===== src/rtl/fifo_rd_arbiter.sv =====
// Round-robin read scheduler for the FIFO read port: grants bounded read bursts to one of
// NUM_REQ consumers and sequences flush requests into the rd_enable+flush pair.
module fifo_rd_arbiter #(
   parameter int unsigned NUM_REQ   = 4,
   parameter int unsigned MAX_BURST = 4,
   parameter int unsigned ID_WIDTH  = (NUM_REQ > 1) ? $clog2(NUM_REQ) : 1
) (
   input  logic                r_clk,
   input  logic                rresetn,
   input  logic [NUM_REQ-1:0]  req,
   input  logic                fifo_empty,
   input  logic                flush_req,
   output logic                rd_enable,
   output logic                flush,
   output logic [NUM_REQ-1:0]  grant,
   output logic [ID_WIDTH-1:0] grant_id,
   output logic                flush_ack
);

   localparam int unsigned CntWidth = $clog2(MAX_BURST + 1);

   typedef enum logic [1:0] {StIdle, StBurst, StFlush, StFlushAck} state_e;

   state_e                state_q, state_d;
   logic [NUM_REQ-1:0]    grant_q, grant_d;
   logic [ID_WIDTH-1:0]   grant_id_q, grant_id_d;
   logic [CntWidth-1:0]   beat_cnt_q, beat_cnt_d;
   logic [ID_WIDTH-1:0]   last_winner_q, last_winner_d;

   logic [2*NUM_REQ-1:0]  req_rot;
   logic                  win_found;
   logic [ID_WIDTH-1:0]   win_id;
   int unsigned           win_sum;
   logic                  req_granted;

   // Rotating a doubled request vector puts requester (last_winner+1) at bit 0.
   always_comb begin
      req_rot   = {req, req} >> (32'(last_winner_q) + 32'd1);
      win_found = 1'b0;
      win_id    = '0;
      win_sum   = 0;
      for (int unsigned i = 0; i < NUM_REQ; i++) begin
         if (!win_found && req_rot[i]) begin
            win_found = 1'b1;
            win_sum   = 32'(last_winner_q) + 32'd1 + i;
            if (win_sum >= NUM_REQ) begin
               win_sum = win_sum - NUM_REQ;
            end
            win_id = ID_WIDTH'(win_sum);
         end
      end
   end

   // grant_q is one-hot, so this selects req[grant_id_q] without an index-width mismatch.
   assign req_granted = |(req & grant_q);

   always_comb begin
      state_d       = state_q;
      grant_d       = grant_q;
      grant_id_d    = grant_id_q;
      beat_cnt_d    = beat_cnt_q;
      last_winner_d = last_winner_q;
      rd_enable     = 1'b0;
      flush         = 1'b0;
      flush_ack     = 1'b0;

      unique case (state_q)
         StIdle: begin
            if (flush_req) begin
               state_d = StFlush;
            end else if (win_found && !fifo_empty) begin
               grant_d       = {{(NUM_REQ-1){1'b0}}, 1'b1} << win_id;
               grant_id_d    = win_id;
               last_winner_d = win_id;
               beat_cnt_d    = '0;
               state_d       = StBurst;
            end
         end
         StBurst: begin
            rd_enable = req_granted & ~fifo_empty & ~flush_req;
            if (flush_req) begin
               grant_d    = '0;
               grant_id_d = '0;
               state_d    = StFlush;
            end else if (!req_granted) begin
               grant_d    = '0;
               grant_id_d = '0;
               state_d    = StIdle;
            end else if (!fifo_empty) begin
               beat_cnt_d = beat_cnt_q + CntWidth'(1);
               if (beat_cnt_q == CntWidth'(MAX_BURST - 1)) begin
                  grant_d    = '0;
                  grant_id_d = '0;
                  state_d    = StIdle;
               end
            end
         end
         StFlush: begin
            rd_enable = 1'b1;
            flush     = 1'b1;
            state_d   = StFlushAck;
         end
         StFlushAck: begin
            flush_ack = 1'b1;
            state_d   = StIdle;
         end
         default: state_d = StIdle;
      endcase
   end

   always_ff @(posedge r_clk or negedge rresetn) begin
      if (!rresetn) begin
         state_q       <= StIdle;
         grant_q       <= '0;
         grant_id_q    <= '0;
         beat_cnt_q    <= '0;
         last_winner_q <= ID_WIDTH'(NUM_REQ - 1);
      end else begin
         state_q       <= state_d;
         grant_q       <= grant_d;
         grant_id_q    <= grant_id_d;
         beat_cnt_q    <= beat_cnt_d;
         last_winner_q <= last_winner_d;
      end
   end

   assign grant    = grant_q;
   assign grant_id = grant_id_q;

endmodule


===== config.mk =====
export PLATFORM = ihp-sg13g2
export DESIGN_NAME = fifo_rd_arbiter
export DESIGN_NICKNAME = d
export VERILOG_FILES = /design/src/rtl/fifo_rd_arbiter.sv
export SDC_FILE = /design/constraint.sdc
export NUM_CORES = 1
export LEC_CHECK = 0
export BUFFER_PORTS_ARGS = -buffer_cell sg13g2_buf_2
export CAP_MARGIN = 20
export CORE_AREA = 18 18 81 84
export CTS_CLUSTER_DIAMETER = 150
export DETAILED_ROUTE_END_ITERATION = 6
export DIE_AREA = 0 0 99 102
export MAX_ROUTING_LAYER = Metal4
export PLACE_DENSITY = 0.64
export SETUP_SLACK_MARGIN = 0.4
export SYNTH_ARGS = -nofsm -noshare
export SYNTH_HDL_FRONTEND = slang
export SYNTH_SLANG_ARGS = --single-unit

===== constraint.sdc =====
create_clock -name r_clk -period 1.05 [get_ports r_clk]
set_input_delay 0.105 -clock r_clk [delete_from_list [all_inputs] [get_ports r_clk]]
set_output_delay 0.105 -clock r_clk [all_outputs]
set_load 0.02 [all_outputs]

-- Word level (Yosys, flattened, before mapping)
Index checks and enable logic that the tools add are counted.
- register bits after elaboration: 13
- latch bits: 0
- memory bits (writable): 0
- memory bits (read-only): 0
- bits of input ports: 8
- output and inout bits: 9
- logic and storage cells: 91
- memories: 0
- add/subtract/negate cells: 9
- multipliers: 0
- div/mod/pow operators: 0
- magnitude comparators: 4
- equality and inequality tests: 12
- shift-type cells: 2
- mux-type cells: 39
- bitwise gates (word level): 5
- reductions and logical operators: 15
- operators by type and width (operator ; count):
    $mux W2 ; 17
    $mux W4 ; 6
    $mux W3 ; 5
    $ge A4 B3 Y1 const B ; 3
    $ne A2 B2 Y1 const B ; 5
    $add A3 B2 Y4 const B ; 2
    $ne A4 B4 Y1 const B ; 2
    $pmux W2 S4 ; 1
    $pmux W4 S2 ; 1
    $shr A8 B3 Y4 ; 1
    $sub A2 B1 Y2 const B ; 4
    $mux W1 ; 6
    $pmux W3 S2 ; 1
    $reduce_and A3 Y1 ; 2
    $reduce_and A6 Y1 ; 1
    $reduce_and A5 Y1 ; 1
    $add A3 B1 Y4 const B ; 1
    $and A4 B4 Y4 ; 1
    $eq A2 B2 Y1 const B ; 2
    $logic_and A1 B1 Y1 ; 4
    $logic_not A1 Y1 ; 4
    $pmux W2 S2 ; 1
    $reduce_or A4 Y1 ; 1
    $shl A1 B2 Y4 const A ; 1
    other kinds (11) ; 13

-- Logic depth before layout (Yosys ltp)
Gate-level depths: netlist of the first run.
- depth after elaboration: 16
- depth in mapped cells: 6

-- Worst setup path before layout of the first run
Ideal clock, no wire load.
- kind: reg2reg
- start point: reg grant_q[1], in the netlist grant[1]
- end point: reg grant_q[2], in the netlist grant[2]
- arrival time: 0.867 ns
- data required time: 0.923 ns
- path slack: 0.057 ns
- stages on the path, launching flop included: 7
- path buffers: 1
- period minus slack after synthesis: 0.993 ns
- path through: dfrbpq_1 -> a22oi_1 -> nand2_1 -> a221oi_1 -> buf_4 -> nand4_1 -> o21ai_1
- longest elaborated chain between the ends: 5
- elaborated cells on any way between the ends: 8
- ends and longest elaborated chain (item ; RTL line ; source):
    start: declaration ; 25 ; logic [NUM_REQ-1:0] grant_q, grant_d;
    start signal: assignment ; 120 ; grant_q <= grant_d;
    $and A4 B4 Y4 * ; 55 ; assign req_granted = |(req & grant_q);
    $reduce_or A4 Y1 * ; 55 ;
    $mux W4 ; 85 ; end else if (!req_granted) begin
    $mux W4 ; 81 ; if (flush_req) begin
    $pmux W4 S2 ; 67 ; unique case (state_q)
Mark *: on every way between the ends. The rest lies on a longest branch, timed or not.
A chain may end at the register's enable or synchronous reset.

-- Final worst setup path of the first run
- start point: reg grant_q[3], in the netlist grant[3]
- end point: reg grant_id_q[1], in the netlist grant_id[1]
- longest elaborated chain between the ends: 5
- elaborated cells on any way between the ends: 8
- ends and longest elaborated chain (item ; RTL line ; source):
    $and A4 B4 Y4 * ; 55 ;
    $reduce_or A4 Y1 * ; 55 ;
    $mux W2 ; 85 ;
    $mux W2 ; 81 ;
    $pmux W2 S2 ; 67 ;
    end signal: assignment ; 121 ; grant_id_q <= grant_id_d;
    end: declaration ; 26 ; logic [ID_WIDTH-1:0] grant_id_q, grant_id_d;
Marks and branches as above.

==> results of run 1 <==
## metrics by stage
| step | instances | hold slack (ps) | worst slack (ps) |
|---|---|---|---|
| 2_1_floorplan | 85 | 202 | 116 |
| 3_3_place_gp | 107 | 285 | 42.6 |
| 3_5_place_dp | 107 | 284 | 21.9 |
| 4_1_cts | 127 | 131 | 82.8 |
| 5_1_grt | 136 | 148 | -8.13 |
| 6_report | 136 | 132 | 49.8 |
## state kept, by name (all words and copies together), names as in the netlist
signal	cells
state_q	2
grant_id	2
last_winner_q	2
beat_cnt_q	3
grant	4
## how the worst max path moves through the flow
stage / startpoint / to / slack [ps] / cells past startpoint
finish: grant[3] / grant_id[1] / 50 / 6
global route: grant[3] / grant_id[1] / -8 / 6
CTS: grant[1] / grant[3] / 80 / 5
detailed placement: req[3] / grant[3] / 20 / 6
global placement: req[3] / grant_id[0] / 40 / 7
floorplan: grant[2] / grant_id[1] / 120 / 5
## routing by layer
metal | share of wire [%] | routed length [um]
Metal2 | 54 | 1520
Metal3 | 44 | 1260
Metal4 | 1.8 | 50
Metal5 | 0 | 0
## Yosys cell counts, types with 2 or more instances
master / n / area, um2
a21oi_1: 4 / 36.3
a221oi_1: 3 / 43.5
a22oi_1: 5 / 54.2
and2_1: 4 / 36.3
dfrbpq_1: 13 / 637
inv_1: 7 / 38.1
mux2_1: 3 / 54.4
nand2_1: 8 / 58.1
nand2b_1: 8 / 72.6
nand3_1: 2 / 18.1
nor2_1: 9 / 65.3
nor2b_1: 3 / 27.2
o21ai_1: 9 / 81.6
or2_2: 2 / 21.8
## what timing repair did
action | in CTS | in global routing
setup buffers | 16 | 9
cloned | 0 | 0
setup endpoints to repair | 15 | 20
pin swaps | 7 | 10
hold endpoints to repair | 0 | 0
resized for setup | 11 | 21
## logic make-up after synthesis
kind of cell | count (synthesis)
compound gates | 21
buf+inv | 8
simple gates | 39
flops | 13
mux | 4
## report_power, final
| group | internal (mW) | total [mW] | switching (mW) |
|---|---|---|---|
| Clock | 0.0604 | 0.161 | 0.100 |
| Sequential | 0.965 | 1.06 | 0.0972 |
| Combinational | 0.688 | 1.21 | 0.518 |
| Total | 1.71 | 2.43 | 0.715 |
## layout make-up
cell class | count | area [um2]
clock buffers | 3 | 27.2
multi-input cells | 64 | 651
clock inverters | 1 | 5.44
fillers | 232 | 2030
flip-flops and latches | 13 | 655
inverters | 7 | 43.5
repair buffers | 48 | 595
## critical path, stage by stage, from the launching register on
cell      delay (ps)
dfrbpq_2         210
a22oi_1           90
nand2_2           80
a221oi_1         150
buf_1            110
buf_2             90
mux2_1           160
==> summary.md, run 1 <==
| Metric | Value |
|---|---|
| Initial Util | 32.8% |
| CP Data Arrival Time | 1070 ps |
| Fin nets | 145 |
| Grt Metal3 use | 6.84% |
| RSZ-0062 raised after global routing | yes |
| Commonest non-fill, non-tap cell in the layout | buf_2 |
| Grt ovf | 0 |
| Achievable Freq | 1000 MHz |
| Gpl congestion | 0.593 |
| GR Layer Usage Metal4 | 0% |
| Power Dens Cells | 1230 nW/um2 |
| Hold EP | state_q[1] |
| Hold path start | flush_req |
| Total clock buffers created by CTS | 3 |
| GRT Metal2 Usage | 9.83% |
| Post-DP Area | 1520 um2 |
| Pins over their fanout limit | 0 |
| Drc violations | 0 |
| Tmin final | 1000 ps |
| Max Cap Viol | 0 |
| First-pass GRT wire length | 4700 um |
| Outcome | complete, no violations |
| Port buffer count | 16 |
| Core Rows | 17 |
| HP Class | in -> reg |
| Final core occ | 49.3% |
| Post-synthesis mux area share | 5.66% |
| Diodes inserted | 0 |
| Share of layout cells above drive strength 1 | 39.7% |
| Post-Route Setup TNS | 0 ps |
| Final setup vio count | 0 |
| Final Skew | 0.200 ps |
| Number of global-route vias before repair | 817 |
| Average cell area after synthesis | 15.5 um2 |
| Clk Latency, worst-skew pair | 170 ps |
| Max Root-Sink Buffers | 2 |
| Max-slew violations | 0 |
| Most frequent cells in the layout | buf_2 (22), buf_1 (20), dfrbpq_2 (10) |
| XOR/XNOR share of the synthesized area | 0% |
| WP data required | 1120 ps |
| Vias | 743 |
| Largest family of logic cells by synthesized area | simple AND/OR/NAND/NOR gates |
| Io pins | 17 |
| Wire per inst | 20.8 um |
| Pwr Total | 2.43 mW |
| Die W | 99 um |
| Synth cell types | 19 |
| TritonRoute pass-1 iters | 4 |
| Post-Synthesis Cells | 85 |
| Post-layout instance area | 1980 um2 |
| Compound-cell area share of the yosys netlist | 16.4% |
| DR iter-0 viols | 50 |
| Simple-gate share of the synthesized area | 25.4% |
| CTS tree | done |
| Critical Setup Path Class | reg -> reg |
| Post-DP HPWL | 2010 um |
| Root Buffer | buf_2 |
| Tightest Pin Transition | 208 ps |
| Worst setup SP type | register |
| Core area | 4010 um2 |
| Seq/Total Area, Yosys | 48.5% |
| Largest net degree at the start of global routing | 9 |
| Synthesis-to-layout area growth | 50.6% |
| Yosys warns | 1 |
| Lkg Pwr | 144 nW |
| Initial antenna violation count | 0 |
| FF-to-FF path depth | 6 |
| DR vias/cell | 5.46 |
| Die H | 102 um |
| Tapcell count | 0 |
| Clk sinks | 13 |
| Critical Path Sink Type | register |
| Ys flop type | dfrbpq_1 |
| Max-slew headroom | 91.7% |
| CTS clk-pin slew, worst paths | 70 ps |
| Depth of the worst hold-timing path | 3 |
| Final hold viol count | 0 |
| Critical path peak fanout | 3 |
| H-tree levels | 1 |
| ANT nets after route | 0 |
| GR peak layer | Metal2 |
| Die ar. | 10100 um2 |
| Synth Register Bits | 13 |
| Post-Route WL | 2830 um |
| Mapped cell area | 1310 um2 |
| R2r setup slk | 50 ps |
| Final worst-path cycle share | 95.3% |
| Worst r2r dst | grant_id[1] |
| Syn Nets | 93 |
| Total GRT Usage | 5.66% |
| Hold-fix buffers, CTS | 0 |
| Critical R2R Launch | grant[3] |
| Worst VDD drop | 0.00742 V |
Note: power is estimated with default switching activity, not from simulation.
==> run 2: changes to the inputs <==
--- a/config.mk
+++ b/config.mk
@@ -12,7 +12,6 @@
 export DETAILED_ROUTE_END_ITERATION = 6
 export DIE_AREA = 0 0 99 102
 export MAX_ROUTING_LAYER = Metal4
-export PLACE_DENSITY = 0.64
 export SETUP_SLACK_MARGIN = 0.4
 export SYNTH_ARGS = -nofsm -noshare
 export SYNTH_HDL_FRONTEND = slang
==> run 2 against run 1 <==
  * The flow now finishes with violations (negative setup slack)
  * Wire length is 6.9% higher
  * Combinational power is 12% higher
  * Via count rose by 5.2%
  * Worst hold slack improved by 13 ps
  * Global-route usage is 0.13 points lower
  * Register-to-register slack worse by 50 ps
  * Die area stayed put
  * Utilization rose by 1.8 points
  * Flip-flop and latch count unchanged
  * Worst setup slack lost 51 ps
  * Critical endpoint is now grant[2]
==> summary.md, run 2 (synthesis results as in run 1) <==
| Metric | Value |
|---|---|
| Root Buffer | buf_2 |
| Worst setup SP type | register |
| Highest Signal Layer | Metal4 |
| Setup slack after layout | -1.67 ps |
| Post-Route WL | 3030 um |
| Initial Util | 32.8% |
| HP Class | in -> reg |
| Io pins | 17 |
| Max Root-Sink Buffers | 2 |
| Commonest non-fill, non-tap cell in the layout | buf_1 |
| Tmin final | 1050 ps |
| Drc violations | 0 |
| Hold path start | flush_req |
| Fin nets | 155 |
| Grt ovf | 0 |
| Worst hold margin | 145 ps |
| Initial antenna violation count | 0 |
| Core Rows | 17 |
| Worst Setup SP | state_q[0] |
| TritonRoute pass-1 iters | 4 |
| H-tree levels | 1 |
| Largest net degree at the start of global routing | 9 |
| Final setup vio count | 1 |
| Max reg flops | 4 |
| Gpl congestion | 0.610 |
| DR iter-0 viols | 75 |
| Max Cap Viol | 0 |
| Die H | 102 um |
| CTS clk-pin slew, worst paths | 70 ps |
| Worst path cell trace | buf_8 -> nand2b_1 -> a21oi_2 -> a221oi_1 -> buf_2 -> nand4_1 -> o21ai_1 |
| Critical R2R Launch | state_q[0] |
| Final Skew | 0.820 ps |
| Critical Setup Path Class | reg -> reg |
| Final hold viol count | 0 |
| RSZ-0062 raised after global routing | yes |
| Depth of the worst hold-timing path | 3 |
| Total clock buffers created by CTS | 3 |
| DR vias/cell | 5.36 |
| Lkg Pwr | 137 nW |
| Number of global-route vias before repair | 769 |
| Port buffer count | 16 |
| Achievable Freq | 951 MHz |
| Fillcell total | 246 |
| Wire length on Metal2 | 1700 um |
| FF-to-FF path depth | 7 |
| Clk sinks | 13 |
| Core area | 4010 um2 |
| Tightest Pin Transition | 207 ps |
| Pwr Total | 2.58 mW |
| Post-DP HPWL | 1940 um |
| Max-slew violations | 0 |
| Critical path peak fanout | 6 |
| Max-slew headroom | 91.8% |
| Critical Path Sink Type | register |
| Non-filler cells, final | 146 |
| Share of layout cells above drive strength 1 | 39.0% |
| Inst Count DP | 107 |
| Synthesis-to-layout area growth | 55.9% |
| Most frequent cells in the layout | buf_1 (26), buf_2 (23), buf_8 (12) |
| Power Dens Cells | 1260 nW/um2 |
| Crit-path slowest cell | dfrbpq_2 |
| Slowest Stage Delay on Critical Path | 210 ps |
| Tapcell count | 0 |
| ANT nets after route | 0 |
| Worst VDD drop | 0.0205 V |
| Failing checks | negative setup slack |
| Die W | 99 um |
| Outcome | finished, violations left |
| Final worst-path cycle share | 100% |
| Metal4 WL post-DR | 46 um |
| Wire per inst | 20.7 um |
| First-pass GRT wire length | 4490 um |
| Diodes inserted | 0 |
| Die ar. | 10100 um2 |
| Total GRT Usage | 5.53% |
| CP Data Arrival Time | 1100 ps |
| WP data required | 1090 ps |
| Vias | 782 |
| Pins over their fanout limit | 0 |
| Clk Latency, worst-skew pair | 170 ps |
| CTS tree | done |
| Metal3 wire length | 1280 um |
run 2: cell types whose count changed in the layout (fill, tap and decap cells not counted), moves of 2 or more:
| cell | change |
|---|---|
| buf_8 | +6 |
| inv_2 | -2 |
| buf_1 | +6 |
| buf_16 | -3 |
run 2: where the power goes:
group          internal, mW  switching (mW)
Clock                0.0603          0.0984
Sequential            0.962          0.0948
Combinational         0.792           0.571
Total                  1.81           0.765
run 2: final timing paths:
| path | end | slack (ps) |
|---|---|---|
| worst min register to register | grant_id[0] | 310 |
| max in group asynchronous | grant[1] | 690 |
| worst max register to register | grant[2] | -2 |
| min in group asynchronous | state_q[1] | 160 |
| worst max-delay path | grant[2] | -2 |
| worst min-delay path | state_q[1] | 150 |
run 2: timing repair:
item | in CTS | in global routing
hold buffers | 0 | 0
setup endpoints to repair | 15 | 19
gates resized for setup | 16 | 20
setup buffers | 13 | 22
pin swaps | 8 | 8
run 2: critical path: cells and delay by family, from the launching register on:
kind | cells | cell delay, ps
AO/OA/AOI/OAI | 3 | 280
buffers and inverters | 2 | 250
AND/OR/NAND/NOR | 2 | 180
flip-flops | 1 | 210
run 2: metrics by stage:
| stage | instance area [um2] | setup slack [ps] | util (%) | setup TNS, ps |
|---|---|---|---|---|
| 2_1_floorplan | 1340 | 116 | - | 0 |
| 3_5_place_dp | 1520 | 5.69 | 37.9 | 0 |
| 5_1_grt | 2050 | -76.4 | 51.1 | -205 |
| 3_3_place_gp | 1520 | 40.9 | 37.9 | 0 |
| 4_1_cts | 1740 | 68.9 | 43.3 | 0 |
| 6_report | 2050 | -1.67 | 51.1 | -1.67 |
run 2: layout make-up:
class                           instances  area [um2]  share of cell area (%)
Clock buffer                            3        27.2                    1.33
Clock inverter                          1        5.44                   0.266
Inverter                                7        52.6                    2.57
Multi-Input combinational cell         64         657                    32.1
Sequential cell                        13         653                    31.9
Timing Repair Buffer                   58         653                    31.9
run 2: per-layer routing:
metal | up-vias | GRT usage, %
Metal1 | 427 | -
Metal2 | 344 | 9.92
Metal3 | 11 | 6.43
Metal4 | 0 | 0
Metal5 | - | -
==> run 3: changes to the inputs <==
--- a/config.mk
+++ b/config.mk
@@ -11,8 +11,8 @@
 export CTS_CLUSTER_DIAMETER = 150
 export DETAILED_ROUTE_END_ITERATION = 6
 export DIE_AREA = 0 0 99 102
-export MAX_ROUTING_LAYER = Metal4
 export SETUP_SLACK_MARGIN = 0.4
+export SKIP_CTS_REPAIR_TIMING = 1
 export SYNTH_ARGS = -nofsm -noshare
 export SYNTH_HDL_FRONTEND = slang
 export SYNTH_SLANG_ARGS = --single-unit
==> run 3 against run 2 <==
  * Fmax grew 4.4%
  * Sequential share of layout area grew 5.6 points
  * Critical path type unchanged
  * Final area shrank 15%
  * Flip-flop and latch count is the same
  * The run now ends clean
  * Worst setup slack gained 45 ps
  * Largest power group is now registers
==> summary.md, run 3 (synthesis results as in run 1) <==
| Metric | Value |
|---|---|
| Outcome | complete, no violations |
| Post-Route Setup TNS | 0 ps |
| Initial Util | 32.8% |
| Diodes inserted | 0 |
| Metal4 WL post-DR | 2 um |
| Die ar. | 10100 um2 |
| Metal3 wire length | 1200 um |
| Total clock buffers created by CTS | 3 |
| Power Dens Cells | 1240 nW/um2 |
| Achievable Freq | 993 MHz |
| Synthesis-to-layout area growth | 32.6% |
| Die H | 102 um |
| Grt ovf | 0 |
| FF-to-FF path depth | 6 |
| Critical path peak fanout | 6 |
| HP Class | in -> reg |
| CTS tree | done |
| Core area | 4010 um2 |
| Die W | 99 um |
| TritonRoute pass-1 iters | 2 |
| Final hold viol count | 0 |
| WP data required | 1100 ps |
| Tmin final | 1010 ps |
| First-pass GRT wire length | 4060 um |
| Total GRT Usage | 3.62% |
| Final worst-path cycle share | 95.9% |
| Share of layout cells above drive strength 1 | 34.1% |
| Final setup vio count | 0 |
| Clk sinks | 13 |
| Max-slew headroom | 91.2% |
| Root Buffer | buf_2 |
| Core Rows | 17 |
| Depth of the worst hold-timing path | 3 |
| DR vias/cell | 5.55 |
| Most frequent cells in the layout | buf_2 (21), buf_1 (16), o21ai_1 (9), dfrbpq_2 (9) |
| ANT nets after route | 0 |
| Fin nets | 135 |
| CP Data Arrival Time | 1060 ps |
| Drc violations | 0 |
| Final Skew | 3.73 ps |
| Max Cap Viol | 0 |
| Pins over their fanout limit | 0 |
| Wire length on Metal2 | 1470 um |
| DR iter-0 viols | 41 |
| Initial antenna violation count | 0 |
| Critical Path Sink Type | register |
| Post-DP HPWL | 1940 um |
| Commonest non-fill, non-tap cell in the layout | buf_2 |
| CTS clk-pin slew, worst paths | 70 ps |
| Gpl congestion | 0.488 |
| Port buffer count | 16 |
| Vias | 699 |
| Worst VDD drop | 0.00995 V |
| Tightest Pin Transition | 222 ps |
| Final core occ | 43.4% |
| Wire per inst | 21.2 um |
| Critical Setup Path Class | reg -> reg |
| RSZ-0062 raised after global routing | yes |
| Max reg flops | 4 |
| Io pins | 17 |
| Max-slew violations | 0 |
| Lkg Pwr | 149 nW |
| Max Root-Sink Buffers | 2 |
| Post-Route WL | 2680 um |
| Number of global-route vias before repair | 706 |
| Worst setup SP type | register |
| Tapcell count | 0 |
| Largest net degree at the start of global routing | 9 |
| Clk Latency, worst-skew pair | 170 ps |
| H-tree levels | 1 |
-- run 3: cell types whose count changed in the layout (fill, tap and decap cells not counted), sizes merged --
cell | previous run | this run
buf | 61 | 41
-- run 3: layer usage --
metal   global-route usage, %  up-vias  share of wire, %
Metal1                      -      387                 -
Metal2                   8.46      310                55
Metal3                   6.21        2                45
Metal4                      0        0             0.075
Metal5                      0        -                 0
-- run 3: critical path, cell delays in order, from the launching register on --
cell,delay [ps]
dfrbpq_2,210
a22oi_1,90
nand2_2,80
a221oi_1,190
buf_2,160
nand4_1,100
o21ai_1,60
-- run 3: area by class of cell --
type,instances,area (um2)
repair buffers,38,374
clock inverters,1,5.44
multi-input cells,64,642
fillers,268,2270
flip-flops and latches,13,653
inverters,7,39.9
clock buffers,3,27.2
-- run 3: path summary, 6_finish.rpt --
kind / endpoint / start / slack, ps
worst max-delay path: grant[2] / grant[3] / 40
worst min-delay path: state_q[1] / flush_req / 130
worst max register to register: grant[2] / grant[3] / 40
worst min register to register: beat_cnt_q[1] / beat_cnt_q[1] / 310
max in group asynchronous: last_winner_q[1] / rresetn / 690
min in group asynchronous: beat_cnt_q[0] / rresetn / 160
-- run 3: metrics by stage --
step,hold slack [ps],setup WS [ps],power (mW),cell area [um2],instances
2_1_floorplan,202,116,1.55,1340,85
3_3_place_gp,286,40.9,1.78,1520,107
3_5_place_dp,294,5.69,1.79,1520,107
4_1_cts,124,6.98,1.95,1550,111
5_1_grt,145,-54.8,2.30,1740,126
6_report,133,42.8,2.16,1740,126
-- run 3: where the power goes --
part	internal [mW]	total, mW	switching, mW
combinational	0.481	0.932	0.451
clock	0.0604	0.160	0.0997
sequential	0.962	1.07	0.104
